===== config.mk =====
export PLATFORM = asap7
export DESIGN_NAME = fetch_ctrl_flat
export DESIGN_NICKNAME = d
export VERILOG_FILES = /design/src/rtl/riscv_pkg.sv /design/src/rtl/fetch_ctrl_if.sv /design/src/rtl/fetch_buf.sv /design/src/rtl/fetch_ctrl.sv /design/src/flat_wrapper.sv
export SDC_FILE = /design/constraint.sdc
export NUM_CORES = 1
export LEC_CHECK = 0
export ABC_AREA = 1
export BUFFER_PORTS_ARGS = -buffer_cell BUFx4_ASAP7_75t_R
export CORE_ASPECT_RATIO = 1.2
export CORE_MARGIN = 1
export CORE_UTILIZATION = 30
export CORNER = BC
export DETAILED_ROUTE_END_ITERATION = 10
export PLACE_DENSITY = 0.47
export SKIP_LAST_GASP = 1
export SLEW_MARGIN = 30
export SYNTH_ARGS = -nofsm -noshare
export SYNTH_HDL_FRONTEND = slang
export SYNTH_SLANG_ARGS = --single-unit

===== constraint.sdc =====
# times in ps, capacitances in fF
create_clock -name clk -period 610 [get_ports clk]
set_input_delay 30.5 -clock clk [delete_from_list [all_inputs] [get_ports clk]]
set_output_delay 30.5 -clock clk [all_outputs]
set_load 2 [all_outputs]

===== src/rtl/riscv_pkg.sv =====
// rtl/riscv_pkg.sv - shared constants and types for the instruction fetch slice
// Contents: XLEN, NOP encoding, default reset PC, fetch FSM state enum,
//           buffered fetch entry {pc, instr}.
package riscv_pkg;

  localparam int XLEN = 32;

  localparam logic [XLEN-1:0] INSN_NOP         = 32'h0000_0013;
  localparam logic [XLEN-1:0] RESET_PC_DEFAULT = 32'h0000_0000;

  typedef enum logic [1:0] {
    FETCH    = 2'd0,  // request in flight, response will be kept
    WAIT_BUF = 2'd1,  // no request; buffer has no room for another response
    DRAIN    = 2'd2   // request in flight whose response is thrown away
  } fetch_state_t;

  typedef struct packed {
    logic [XLEN-1:0] pc;
    logic [XLEN-1:0] instr;
  } fetch_entry_t;

endpackage


===== src/rtl/fetch_ctrl_if.sv =====
// rtl/fetch_ctrl_if.sv - instruction memory, redirect and decode handshake bundle
// Signals: imem_req/imem_addr/imem_ready/imem_rdata (memory request/response),
//          redirect_valid/redirect_pc (control-flow change),
//          out_valid/out_pc/out_instr/out_ready (to decode).
// Modports: master = fetch controller, slave = memory/core environment.
interface fetch_ctrl_if;
  import riscv_pkg::*;

  logic            imem_req;
  logic [XLEN-1:0] imem_addr;
  logic            imem_ready;
  logic [XLEN-1:0] imem_rdata;

  logic            redirect_valid;
  logic [XLEN-1:0] redirect_pc;

  logic            out_valid;
  logic [XLEN-1:0] out_pc;
  logic [XLEN-1:0] out_instr;
  logic            out_ready;

  modport master (
    output imem_req, imem_addr,
    input  imem_ready, imem_rdata,
    input  redirect_valid, redirect_pc,
    output out_valid, out_pc, out_instr,
    input  out_ready
  );

  modport slave (
    input  imem_req, imem_addr,
    output imem_ready, imem_rdata,
    output redirect_valid, redirect_pc,
    input  out_valid, out_pc, out_instr,
    output out_ready
  );

endinterface


===== src/rtl/fetch_buf.sv =====
// rtl/fetch_buf.sv - fetched-instruction FIFO with flush
// Ports: clk, reset_n (sync, active-low), flush (empties at the edge, wins
//        over push/pop), push/push_data, pop, head (combinational read of the
//        oldest entry), count (current occupancy).
// DEPTH must be a power of two (2 or 4) so the pointers wrap naturally.
module fetch_buf
  import riscv_pkg::*;
#(
  parameter int DEPTH = 2
) (
  input  logic                         clk,
  input  logic                         reset_n,
  input  logic                         flush,
  input  logic                         push,
  input  fetch_entry_t                 push_data,
  input  logic                         pop,
  output fetch_entry_t                 head,
  output logic [$clog2(DEPTH+1)-1:0]   count
);

  localparam int PTR_W = $clog2(DEPTH);
  localparam int CNT_W = $clog2(DEPTH + 1);
  localparam logic [CNT_W-1:0] FULL = CNT_W'(DEPTH);

  fetch_entry_t     mem [DEPTH];
  logic [PTR_W-1:0] wr_ptr;
  logic [PTR_W-1:0] rd_ptr;
  logic             push_ok;
  logic             pop_ok;

  // A push into a full buffer is accepted only when the head leaves this cycle.
  assign pop_ok  = pop && (count != '0);
  assign push_ok = push && ((count != FULL) || pop_ok);
  assign head    = mem[rd_ptr];

  always_ff @(posedge clk) begin
    if (push_ok && !flush) begin
      mem[wr_ptr] <= push_data;
    end
  end

  always_ff @(posedge clk) begin
    if (!reset_n || flush) begin
      wr_ptr <= '0;
      rd_ptr <= '0;
      count  <= '0;
    end else begin
      if (push_ok) wr_ptr <= wr_ptr + 1'b1;
      if (pop_ok)  rd_ptr <= rd_ptr + 1'b1;
      case ({push_ok, pop_ok})
        2'b10:   count <= count + 1'b1;
        2'b01:   count <= count - 1'b1;
        default: count <= count;
      endcase
    end
  end

endmodule


===== src/rtl/fetch_ctrl.sv =====
// rtl/fetch_ctrl.sv - instruction fetch controller: PC, request FSM, redirect handling
// Ports: clk, reset_n (sync, active-low), bus (fetch_ctrl_if.master: memory
//        request/response, redirect input, decode output handshake).
// Parameters: RESET_PC (first fetch address), BUF_DEPTH (2 or 4).
module fetch_ctrl
  import riscv_pkg::*;
#(
  parameter logic [XLEN-1:0] RESET_PC  = RESET_PC_DEFAULT,
  parameter int              BUF_DEPTH = 2
) (
  input logic          clk,
  input logic          reset_n,
  fetch_ctrl_if.master bus
);

  localparam int CNT_W = $clog2(BUF_DEPTH + 1);
  localparam logic [CNT_W-1:0] DEPTH_C  = CNT_W'(BUF_DEPTH);
  localparam logic [CNT_W-1:0] DEPTH_M1 = CNT_W'(BUF_DEPTH - 1);

  fetch_state_t    state, state_nxt;
  logic [XLEN-1:0] fetch_pc, fetch_pc_nxt;
  logic [XLEN-1:0] drain_addr, drain_addr_nxt;
  logic [XLEN-1:0] redirect_tgt;
  logic [CNT_W-1:0] count;
  logic [CNT_W-1:0] occ_after_pop;
  logic            out_valid;
  logic            pop;
  logic            push;
  fetch_entry_t    push_entry;
  fetch_entry_t    head;

  assign redirect_tgt  = bus.redirect_pc & ~32'h3;
  assign out_valid     = (count != '0);
  assign pop           = out_valid && bus.out_ready;
  assign occ_after_pop = count - {{(CNT_W-1){1'b0}}, pop};
  assign push_entry    = '{pc: fetch_pc, instr: bus.imem_rdata};

  fetch_buf #(.DEPTH(BUF_DEPTH)) u_buf (
    .clk       (clk),
    .reset_n   (reset_n),
    .flush     (bus.redirect_valid),
    .push      (push),
    .push_data (push_entry),
    .pop       (pop),
    .head      (head),
    .count     (count)
  );

  // In DRAIN the abandoned request's address is held while fetch_pc already
  // carries the redirect target.
  assign bus.imem_req  = (state == FETCH) || (state == DRAIN);
  assign bus.imem_addr = (state == DRAIN) ? drain_addr : fetch_pc;

  assign bus.out_valid = out_valid;
  assign bus.out_pc    = out_valid ? head.pc    : '0;
  assign bus.out_instr = out_valid ? head.instr : INSN_NOP;

  always_comb begin
    state_nxt      = state;
    fetch_pc_nxt   = fetch_pc;
    drain_addr_nxt = drain_addr;
    push           = 1'b0;
    case (state)
      FETCH: begin
        if (bus.redirect_valid) begin
          fetch_pc_nxt = redirect_tgt;
          if (!bus.imem_ready) begin
            state_nxt      = DRAIN;
            drain_addr_nxt = fetch_pc;
          end
        end else if (bus.imem_ready) begin
          push         = 1'b1;
          fetch_pc_nxt = fetch_pc + 32'd4;
          // The entry just pushed takes a slot; another request needs one more.
          state_nxt    = (occ_after_pop < DEPTH_M1) ? FETCH : WAIT_BUF;
        end
      end
      WAIT_BUF: begin
        if (bus.redirect_valid) begin
          fetch_pc_nxt = redirect_tgt;
          state_nxt    = FETCH;
        end else if (occ_after_pop < DEPTH_C) begin
          state_nxt = FETCH;
        end
      end
      DRAIN: begin
        if (bus.redirect_valid) fetch_pc_nxt = redirect_tgt;
        // Buffer was flushed on entry and nothing is pushed here, so it has room.
        if (bus.imem_ready) state_nxt = FETCH;
      end
      default: state_nxt = WAIT_BUF;
    endcase
  end

  // Reset parks in WAIT_BUF with an empty buffer: no request during reset,
  // request at RESET_PC in the cycle after the first non-reset edge.
  always_ff @(posedge clk) begin
    if (!reset_n) begin
      state      <= WAIT_BUF;
      fetch_pc   <= RESET_PC;
      drain_addr <= '0;
    end else begin
      state      <= state_nxt;
      fetch_pc   <= fetch_pc_nxt;
      drain_addr <= drain_addr_nxt;
    end
  end

endmodule


===== src/flat_wrapper.sv =====
// flat-port wrapper written by rule: the top's interface ports become plain ports
module fetch_ctrl_flat import riscv_pkg::*;
#(
  parameter logic [XLEN-1:0] RESET_PC  = RESET_PC_DEFAULT,
  parameter int              BUF_DEPTH = 2
)
  (clk, reset_n, bus_imem_req, bus_imem_addr, bus_imem_ready, bus_imem_rdata, bus_redirect_valid, bus_redirect_pc, bus_out_valid, bus_out_pc, bus_out_instr, bus_out_ready);
  fetch_ctrl_if bus_i ();
  input logic clk;
  input logic reset_n;
  output wire logic [$bits(bus_i.imem_req)-1:0] bus_imem_req;
  output wire logic [$bits(bus_i.imem_addr)-1:0] bus_imem_addr;
  input wire logic [$bits(bus_i.imem_ready)-1:0] bus_imem_ready;
  input wire logic [$bits(bus_i.imem_rdata)-1:0] bus_imem_rdata;
  input wire logic [$bits(bus_i.redirect_valid)-1:0] bus_redirect_valid;
  input wire logic [$bits(bus_i.redirect_pc)-1:0] bus_redirect_pc;
  output wire logic [$bits(bus_i.out_valid)-1:0] bus_out_valid;
  output wire logic [$bits(bus_i.out_pc)-1:0] bus_out_pc;
  output wire logic [$bits(bus_i.out_instr)-1:0] bus_out_instr;
  input wire logic [$bits(bus_i.out_ready)-1:0] bus_out_ready;
  assign bus_imem_req = bus_i.imem_req;
  assign bus_imem_addr = bus_i.imem_addr;
  assign bus_i.imem_ready = bus_imem_ready;
  assign bus_i.imem_rdata = bus_imem_rdata;
  assign bus_i.redirect_valid = bus_redirect_valid;
  assign bus_i.redirect_pc = bus_redirect_pc;
  assign bus_out_valid = bus_i.out_valid;
  assign bus_out_pc = bus_i.out_pc;
  assign bus_out_instr = bus_i.out_instr;
  assign bus_i.out_ready = bus_out_ready;
  fetch_ctrl #(.RESET_PC(RESET_PC), .BUF_DEPTH(BUF_DEPTH)) u_core (.clk(clk), .reset_n(reset_n), .bus(bus_i));
endmodule

==> results of run 1 <==
state kept, by name (all words and copies together), names as in the netlist, named ones only:
signal,cells
u_core.drain_addr,30
u_core.u_buf.wr_ptr,1
u_core.u_buf.count,2
u_core.u_buf.mem,124
u_core.state,2
u_core.fetch_pc,30
u_core.u_buf.rd_ptr,1
Yosys cell counts:
cell type	count	area share, %
INVx1	70	2.1
DFFHQNx1	191	39
OA211x2	32	2.6
NAND3x1	2	0.22
NAND3x2	1	0.20
BUFx3	11	0.67
INVx4	1	0.061
OA21x2	143	10
AND2x2	16	0.98
OR2x2	2	0.12
NAND2x1	210	13
AOI21x1	90	7.4
AOI211x1	1	0.12
XOR2x2	9	1.0
NOR3x1	2	0.22
NAND2x2	2	0.20
AO21x1	125	7.7
TIELOx1	1	0.031
BUFx2	62	3.2
BUFx4f	5	0.41
AO22x1	1	0.092
INVx2	1	0.041
BUFx6f	2	0.20
OAI21x1	25	2.0
AND3x1	8	0.49
AO32x1	1	0.082
AOI221x1	3	0.43
NOR2x1	111	6.8
AND2x4	1	0.10
AND5x1	1	0.082
OAI22x1	1	0.10
NOR2x2	1	0.10
OR3x1	1	0.061
layer usage:
layer / vias to the layer above / part of all wire (%) / global-route usage (%)
M7: - / 0 / 0
M6: 0 / 0 / 0
M5: 0 / 3.0 / 2.23
M4: 95 / 5.9 / 2.13
M3: 350 / 49 / 14.8
M2: 5492 / 43 / 16.8
M1: 4088 / - / -
area by class of cell:
cell class                      instances  area [µm²]
Sequential cell                       191        55.7
Clock buffer                           25        7.26
Inverter                               72        3.24
Tap cell                              176        5.13
Clock inverter                          5       0.423
Fill cell                            2373         300
Multi-Input combinational cell        789        77.5
Tie cell                                4       0.175
Timing Repair Buffer                  236        22.5
cells by family (layout without fill, tap and decap cells):
family / count (synthesis) / after routing / synth area share [%]
AOI/OAI and AO/OA: 422 / 422 / 30.7
xor gates and xnor gates: 9 / 9 / 1.01
buffers and inverters: 152 / 338 / 6.70
DFF: 191 / 191 / 39.0
other: 1 / 4 / 0.0307
and+or+nand+nor: 358 / 358 / 22.5
worst paths after layout:
| check | start | end | slack [ps] | cells after the start |
|---|---|---|---|---|
| max | u_core.state[1]$_SDFFE_PN0P_ | u_core.u_buf.mem[1][3]$_DFFE_PP_ | 212 | 9 |
| min | bus_redirect_pc[16] | u_core.fetch_pc[16]$_SDFFE_PN0P_ | 3 | 4 |
| max reg2reg | u_core.state[1]$_SDFFE_PN0P_ | u_core.u_buf.mem[1][3]$_DFFE_PP_ | 212 | 9 |
| min reg2reg | u_core.u_buf.mem[1][7]$_DFFE_PP_ | u_core.u_buf.mem[1][7]$_DFFE_PP_ | 45 | 2 |
worst max-delay path: cells and delay by family, from the launching register on:
kind	cells	cell delay, ps
and+or+nand+nor	5	162
AOI/OAI and AO/OA	1	18
buffers and inverters	3	102
DFF	1	50
where the power goes:
group          leakage (nW)  total, mW  internal, mW  switching, mW
logic                  70.8      0.261         0.150          0.111
clock network          7.59      0.548         0.346          0.202
registers              28.4      0.633         0.578         0.0550
placed cells by master, fill, tap and decap left out, types with 2 or more instances in the layout:
cell type / netlist / final
AND2x2: 16 / 16
AND3x1: 8 / 8
AO21x1: 125 / 125
AOI21x1: 90 / 90
AOI221x1: 3 / 3
BUFx12: 0 / 6
BUFx16f: 0 / 18
BUFx2: 62 / 69
BUFx3: 11 / 4
BUFx4: 0 / 160
DFFHQNx1: 191 / 190
INVx1: 70 / 68
INVx2: 1 / 3
INVx3: 0 / 3
INVx5: 0 / 2
NAND2x1: 210 / 209
NAND2x2: 2 / 3
NAND3x1: 2 / 2
NOR2x1: 111 / 111
NOR3x1: 2 / 2
OA211x2: 32 / 32
OA21x2: 143 / 143
OAI21x1: 25 / 25
TIELOx1: 1 / 4
XOR2x2: 9 / 9
stage by stage:
| step | setup slack [ps] | instances | cell area (µm²) | hold slack (ps) | util [%] |
|---|---|---|---|---|---|
| 2_1_floorplan | 395 | 1136 | 143 | 35.5 | - |
| 3_3_place_gp | 214 | 1397 | 159 | 44.7 | 33.6 |
| 3_5_place_dp | 216 | 1397 | 159 | 44.7 | 33.6 |
| 4_1_cts | 220 | 1495 | 171 | 0.0143 | 36.3 |
| 5_1_grt | 195 | 1498 | 172 | 0.248 | 36.4 |
| 6_report | 212 | 1498 | 172 | 3.23 | 36.4 |
==> qor.txt, run 1 <==
port bufs - 160
area delta synth->final - 20.5%
max_slew headroom - 34.9%
CORE AREA - 472 µm²
Synth cell types - 33
CTS root buf - BUFx8
most frequent cell on the critical path - BUFx16f
drt first pass iters - 4
Wirelength per Cell - 2.27 µm
P per Cell Area - 8390 mW/mm²
Setup Viol. Count Final - 0
YS warnings - 1
M4 wire length - 201 µm
post-layout minimum cycle time - 398 ps
Iter 0 DRT Violations - 145
global router's overall resource usage - 7.38%
Hold Violations, Final - 0
Mapped Cells - 1133
maxcap violations - 0
unrepaired setup endpoints after global routing - false
Overflow after GRT - 0
Clock Latency Late Sink - 61 ps
fin. max-slew vios - 0
PnR Total Power - 1.44 mW
WP data required - 665 ps
Critical Path AT - 453 ps
num ports - 167
die height - 25.9 µm
DIE WIDTH - 21.9 µm
CP max-delay cell - DFFHQNx1
worst slew pin tran - 208 ps
Routed WL - 3.40 mm
Synth Cell Area - 143 µm²
CTS max path bufs - 2
vias in the first global route - 9314
die area - 567 µm²
first-pass GRT wire length - 5.21 mm
drt via density - 6.69
sequential area share after synthesis - 39.0%
Hold Path Class - primary input to register
Worst-path clk slew - 12 ps
M2 wire length - 1.45 mm
largest stage delay on the critical path - 50 ps
Sink Count - 191
H-tree Lvls - 4
NumNets Final - 1380
HPWL Detailed - 2.29 mm
CP max FO - 50
Hold Buf Count CTS - 68
Setup CP Type - register to register
DRT antenna net count - 0
startpoint types - register
Resized Gates After CTS - 0
Fin Clk Skew - 4.73 ps
crit-path cells - AND2x4, NAND2x2, INVx4, NAND3x2, OR2x4, BUFx16f, BUFx16f, NOR2x1, AO21x1
synthesized flop and latch total - 191
Avg Inst Size Synth - 0.126 µm²
WL M3 - 1.65 mm
Final period util - 65.2%
status - complete, no violations
antenna cells - 0
setup TNS - 0 ps
Static Leak - 107 nW
CTS Buf Count - 17
via count - 10025
Peak Freq - 2510 MHz
CTS tree - done
initial core utilization - 30.2%
global placement routability congestion - 0.520
row count - 88
# DRC - 0
CP endpoint kind - register
largest net degree at the start of global routing - 126
VDD IR max - 3230 µV
share of layout cells above drive strength 1 - 36.2%
post-CTS setup buffers - 0
No activity file was read; power rests on OpenSTA's default activity.
==> run 2, diff against run 1 <==
==> constraint.sdc (replaced) <==
# times in ps, capacitances in fF
create_clock -name clk -period 390 [get_ports clk]
set_input_delay 19.5 -clock clk [delete_from_list [all_inputs] [get_ports clk]]
set_output_delay 19.5 -clock clk [all_outputs]
set_load 2 [all_outputs]
==> run 2 against run 1 <==
  * Combinational power is 65% higher
  * Cell area rose by 2.9%
  * Sequential power up 56%
  * Global-route usage grew 0.051 points
  * Sequential share of layout area shrank 0.92 points
  * Non-clock buffer count up 68
  * Via count increased by 3.3%
  * Register-to-register slack lost 120 ps
  * Critical path type is now register to primary output
  * Critical path depth down 2
  * Hold slack lost 0.74 ps
  * Routed wire length is 0.29% higher
==> qor.txt, run 2 (synthesis results as in run 1) <==
post-CTS setup buffers - 0 (unchanged)
CTS Buf Count - 17 (unchanged)
WL M3 - 1.66 mm (+0.30%)
M4 wire length - 185 µm (-8.0%)
Overflow after GRT - 0 (unchanged)
Clock Latency Late Sink - 61 ps (about the same)
footprint of the multi-input gates - 77.5 µm² (unchanged)
CTS tree - done
Hold Buf Count CTS - 127 (+87%)
status - complete, no violations
worst r2r src - u_core.state[1]$_SDFFE_PN0P_
Setup Viol. Count Final - 0 (unchanged)
drt first pass iters - 3 (-1)
antenna cells - 0 (unchanged)
Critical Path Start - u_core.state[0]$_SDFFE_PN1P_
DRT antenna net count - 0 (unchanged)
max FFs per register - 124 (unchanged)
max_slew headroom - 35.1% (+0.21 points)
share of layout cells above drive strength 1 - 39.4% (+3.2 points)
Worst-path clk slew - 11 ps (about the same)
Setup CP Type - register to primary output
unrepaired setup endpoints after global routing - false
Final period util - 77.4%
CORE AREA - 472 µm² (unchanged)
crit-path cells - INVx1, NOR2x1, INVx2, BUFx6f, NOR2x1, AO21x1, BUFx4
largest stage delay on the critical path - 55 ps (+4 ps)
startpoint types - register
drt via density - 6.61 (-1.3%)
Routed WL - 3.41 mm (+0.29%)
placed cell count - 1408 (+0.79%)
most frequent cell on the critical path - NOR2x1
global placement routability congestion - 0.521 (+0.23%)
H-tree Lvls - 4 (unchanged)
DIE WIDTH - 21.9 µm (unchanged)
initial core utilization - 30.2% (unchanged)
WP data required - 371 ps (-294 ps)
NumNets Final - 1448 (+4.9%)
CP max-delay cell - INVx2
via count - 10354 (+3.3%)
HPWL Detailed - 2.38 mm (+3.8%)
P per Cell Area - 12900 mW/mm² (+54%)
fin cells - 1567 (+4.6%)
CP max FO - 38 (-24%)
Worst Hold Launch - bus_imem_ready
die height - 25.9 µm (unchanged)
Resized Gates After CTS - 0 (unchanged)
global router's overall resource usage - 7.43% (+0.051 points)
first-pass GRT wire length - 5.31 mm (+1.8%)
maxcap violations - 0 (unchanged)
Hold Violations, Final - 0 (unchanged)
# fillers - 2411 (+1.6%)
Hold Path Class - primary input to register
# DRC - 0 (unchanged)
most frequent cells in the layout - NAND2x1 (209), DFFHQNx1 (190), BUFx4 (160)
Sink Count - 191 (unchanged)
Largest Register - u_core.u_buf.mem
R2R Setup Slk - 90 ps (-122 ps)
Register Area - 55.7 µm² (unchanged)
setup TNS - 0 ps (unchanged)
Peak Freq - 3310 MHz
Worst R2R Path Depth - 9 (unchanged)
VDD IR max - 5130 µV (+59%)
worst slew pin tran - 208 ps (-0.669 ps)
Wirelength per Cell - 2.18 µm (-4.1%)
num ports - 167 (unchanged)
Static Leak - 110 nW (+3.2%)
Iter 0 DRT Violations - 153 (+5.5%)
post-layout minimum cycle time - 302 ps
Hold Path Stages - 4 (unchanged)
largest net degree at the start of global routing - 63 (-50%)
CTS max path bufs - 2 (unchanged)
CP endpoint kind - primary output
Worst Hold End - u_core.u_buf.wr_ptr$_SDFFE_PP0P_
reg-to-reg endpoint - u_core.u_buf.mem[0][8]$_DFFE_PP_
die area - 567 µm² (unchanged)
port bufs - 160 (unchanged)
fin. max-slew vios - 0 (unchanged)
row count - 88 (unchanged)
vias in the first global route - 9669 (+3.8%)
Fin Clk Skew - 4.92 ps (+0.191 ps)
Critical Path AT - 283 ps (-170 ps)
area delta synth->final - 24.0%
commonest non-fill, non-tap cell in the layout - NAND2x1
biggest regs - u_core.u_buf.mem: 124 flops, u_core.drain_addr: 30 flops, u_core.fetch_pc: 30 flops
M2 wire length - 1.48 mm (+2.2%)
CTS root buf - BUFx8
==> run 2: worst max path at each step <==
stage / end / cells past startpoint
floorplan: u_core.u_buf.mem[1][58]$_DFFE_PP_ / 9
finish: bus_imem_addr[2] / 7
CTS: bus_imem_addr[11] / 7
detailed placement: u_core.u_buf.mem[0][44]$_DFFE_PP_ / 8
global placement: u_core.u_buf.mem[1][47]$_DFFE_PP_ / 7
global route: bus_imem_addr[10] / 7
==> run 2: power by group <==
group / switching, mW / total (mW) / internal, mW
sequential: 0.0860 / 0.990 / 0.904
combinational: 0.179 / 0.430 / 0.250
clock: 0.319 / 0.861 / 0.542
==> run 2: final cells by class <==
class,count,share of cell area (%)
Tie cell,4,0.0989
Inverter,72,1.83
Tap cell,176,2.90
Clock buffer,26,4.15
Clock inverter,5,0.222
Multi-Input combinational cell,789,43.8
Sequential cell,191,31.5
Timing Repair Buffer,304,15.5
==> run 2: worst max-delay path: cells and delay by family, from the launching register on <==
family / cells / cell delay, ps
flip-flops: 1 / 49
buffers and inverters: 4 / 125
AND/OR/NAND/NOR: 2 / 25
AO/OA/AOI/OAI: 1 / 17
==> run 2: layer usage <==
metal / GRT usage (%) / share of wire, % / up-vias
M7: 0 / 0 / -
M2: 17.1 / 43 / 5708
M6: 0 / 0 / 0
M1: - / - / 4225
M5: 1.91 / 2.7 / 0
M4: 2.32 / 5.4 / 95
M3: 14.9 / 49 / 326
==> run 2: stage by stage <==
| stage | util [%] | total power [mW] | setup slack (ps) | hold WS, ps | instance area, µm² |
|---|---|---|---|---|---|
| 2_1_floorplan | - | 1.32 | 175 | 24.5 | 143 |
| 3_3_place_gp | 33.9 | 1.41 | 105 | 42.7 | 160 |
| 3_5_place_dp | 33.9 | 1.41 | 105 | 42.8 | 160 |
| 4_1_cts | 37.5 | 2.30 | 83.0 | 0.0571 | 177 |
| 5_1_grt | 37.5 | 2.35 | 70.5 | 0.421 | 177 |
| 6_report | 37.5 | 2.28 | 88.0 | 2.49 | 177 |
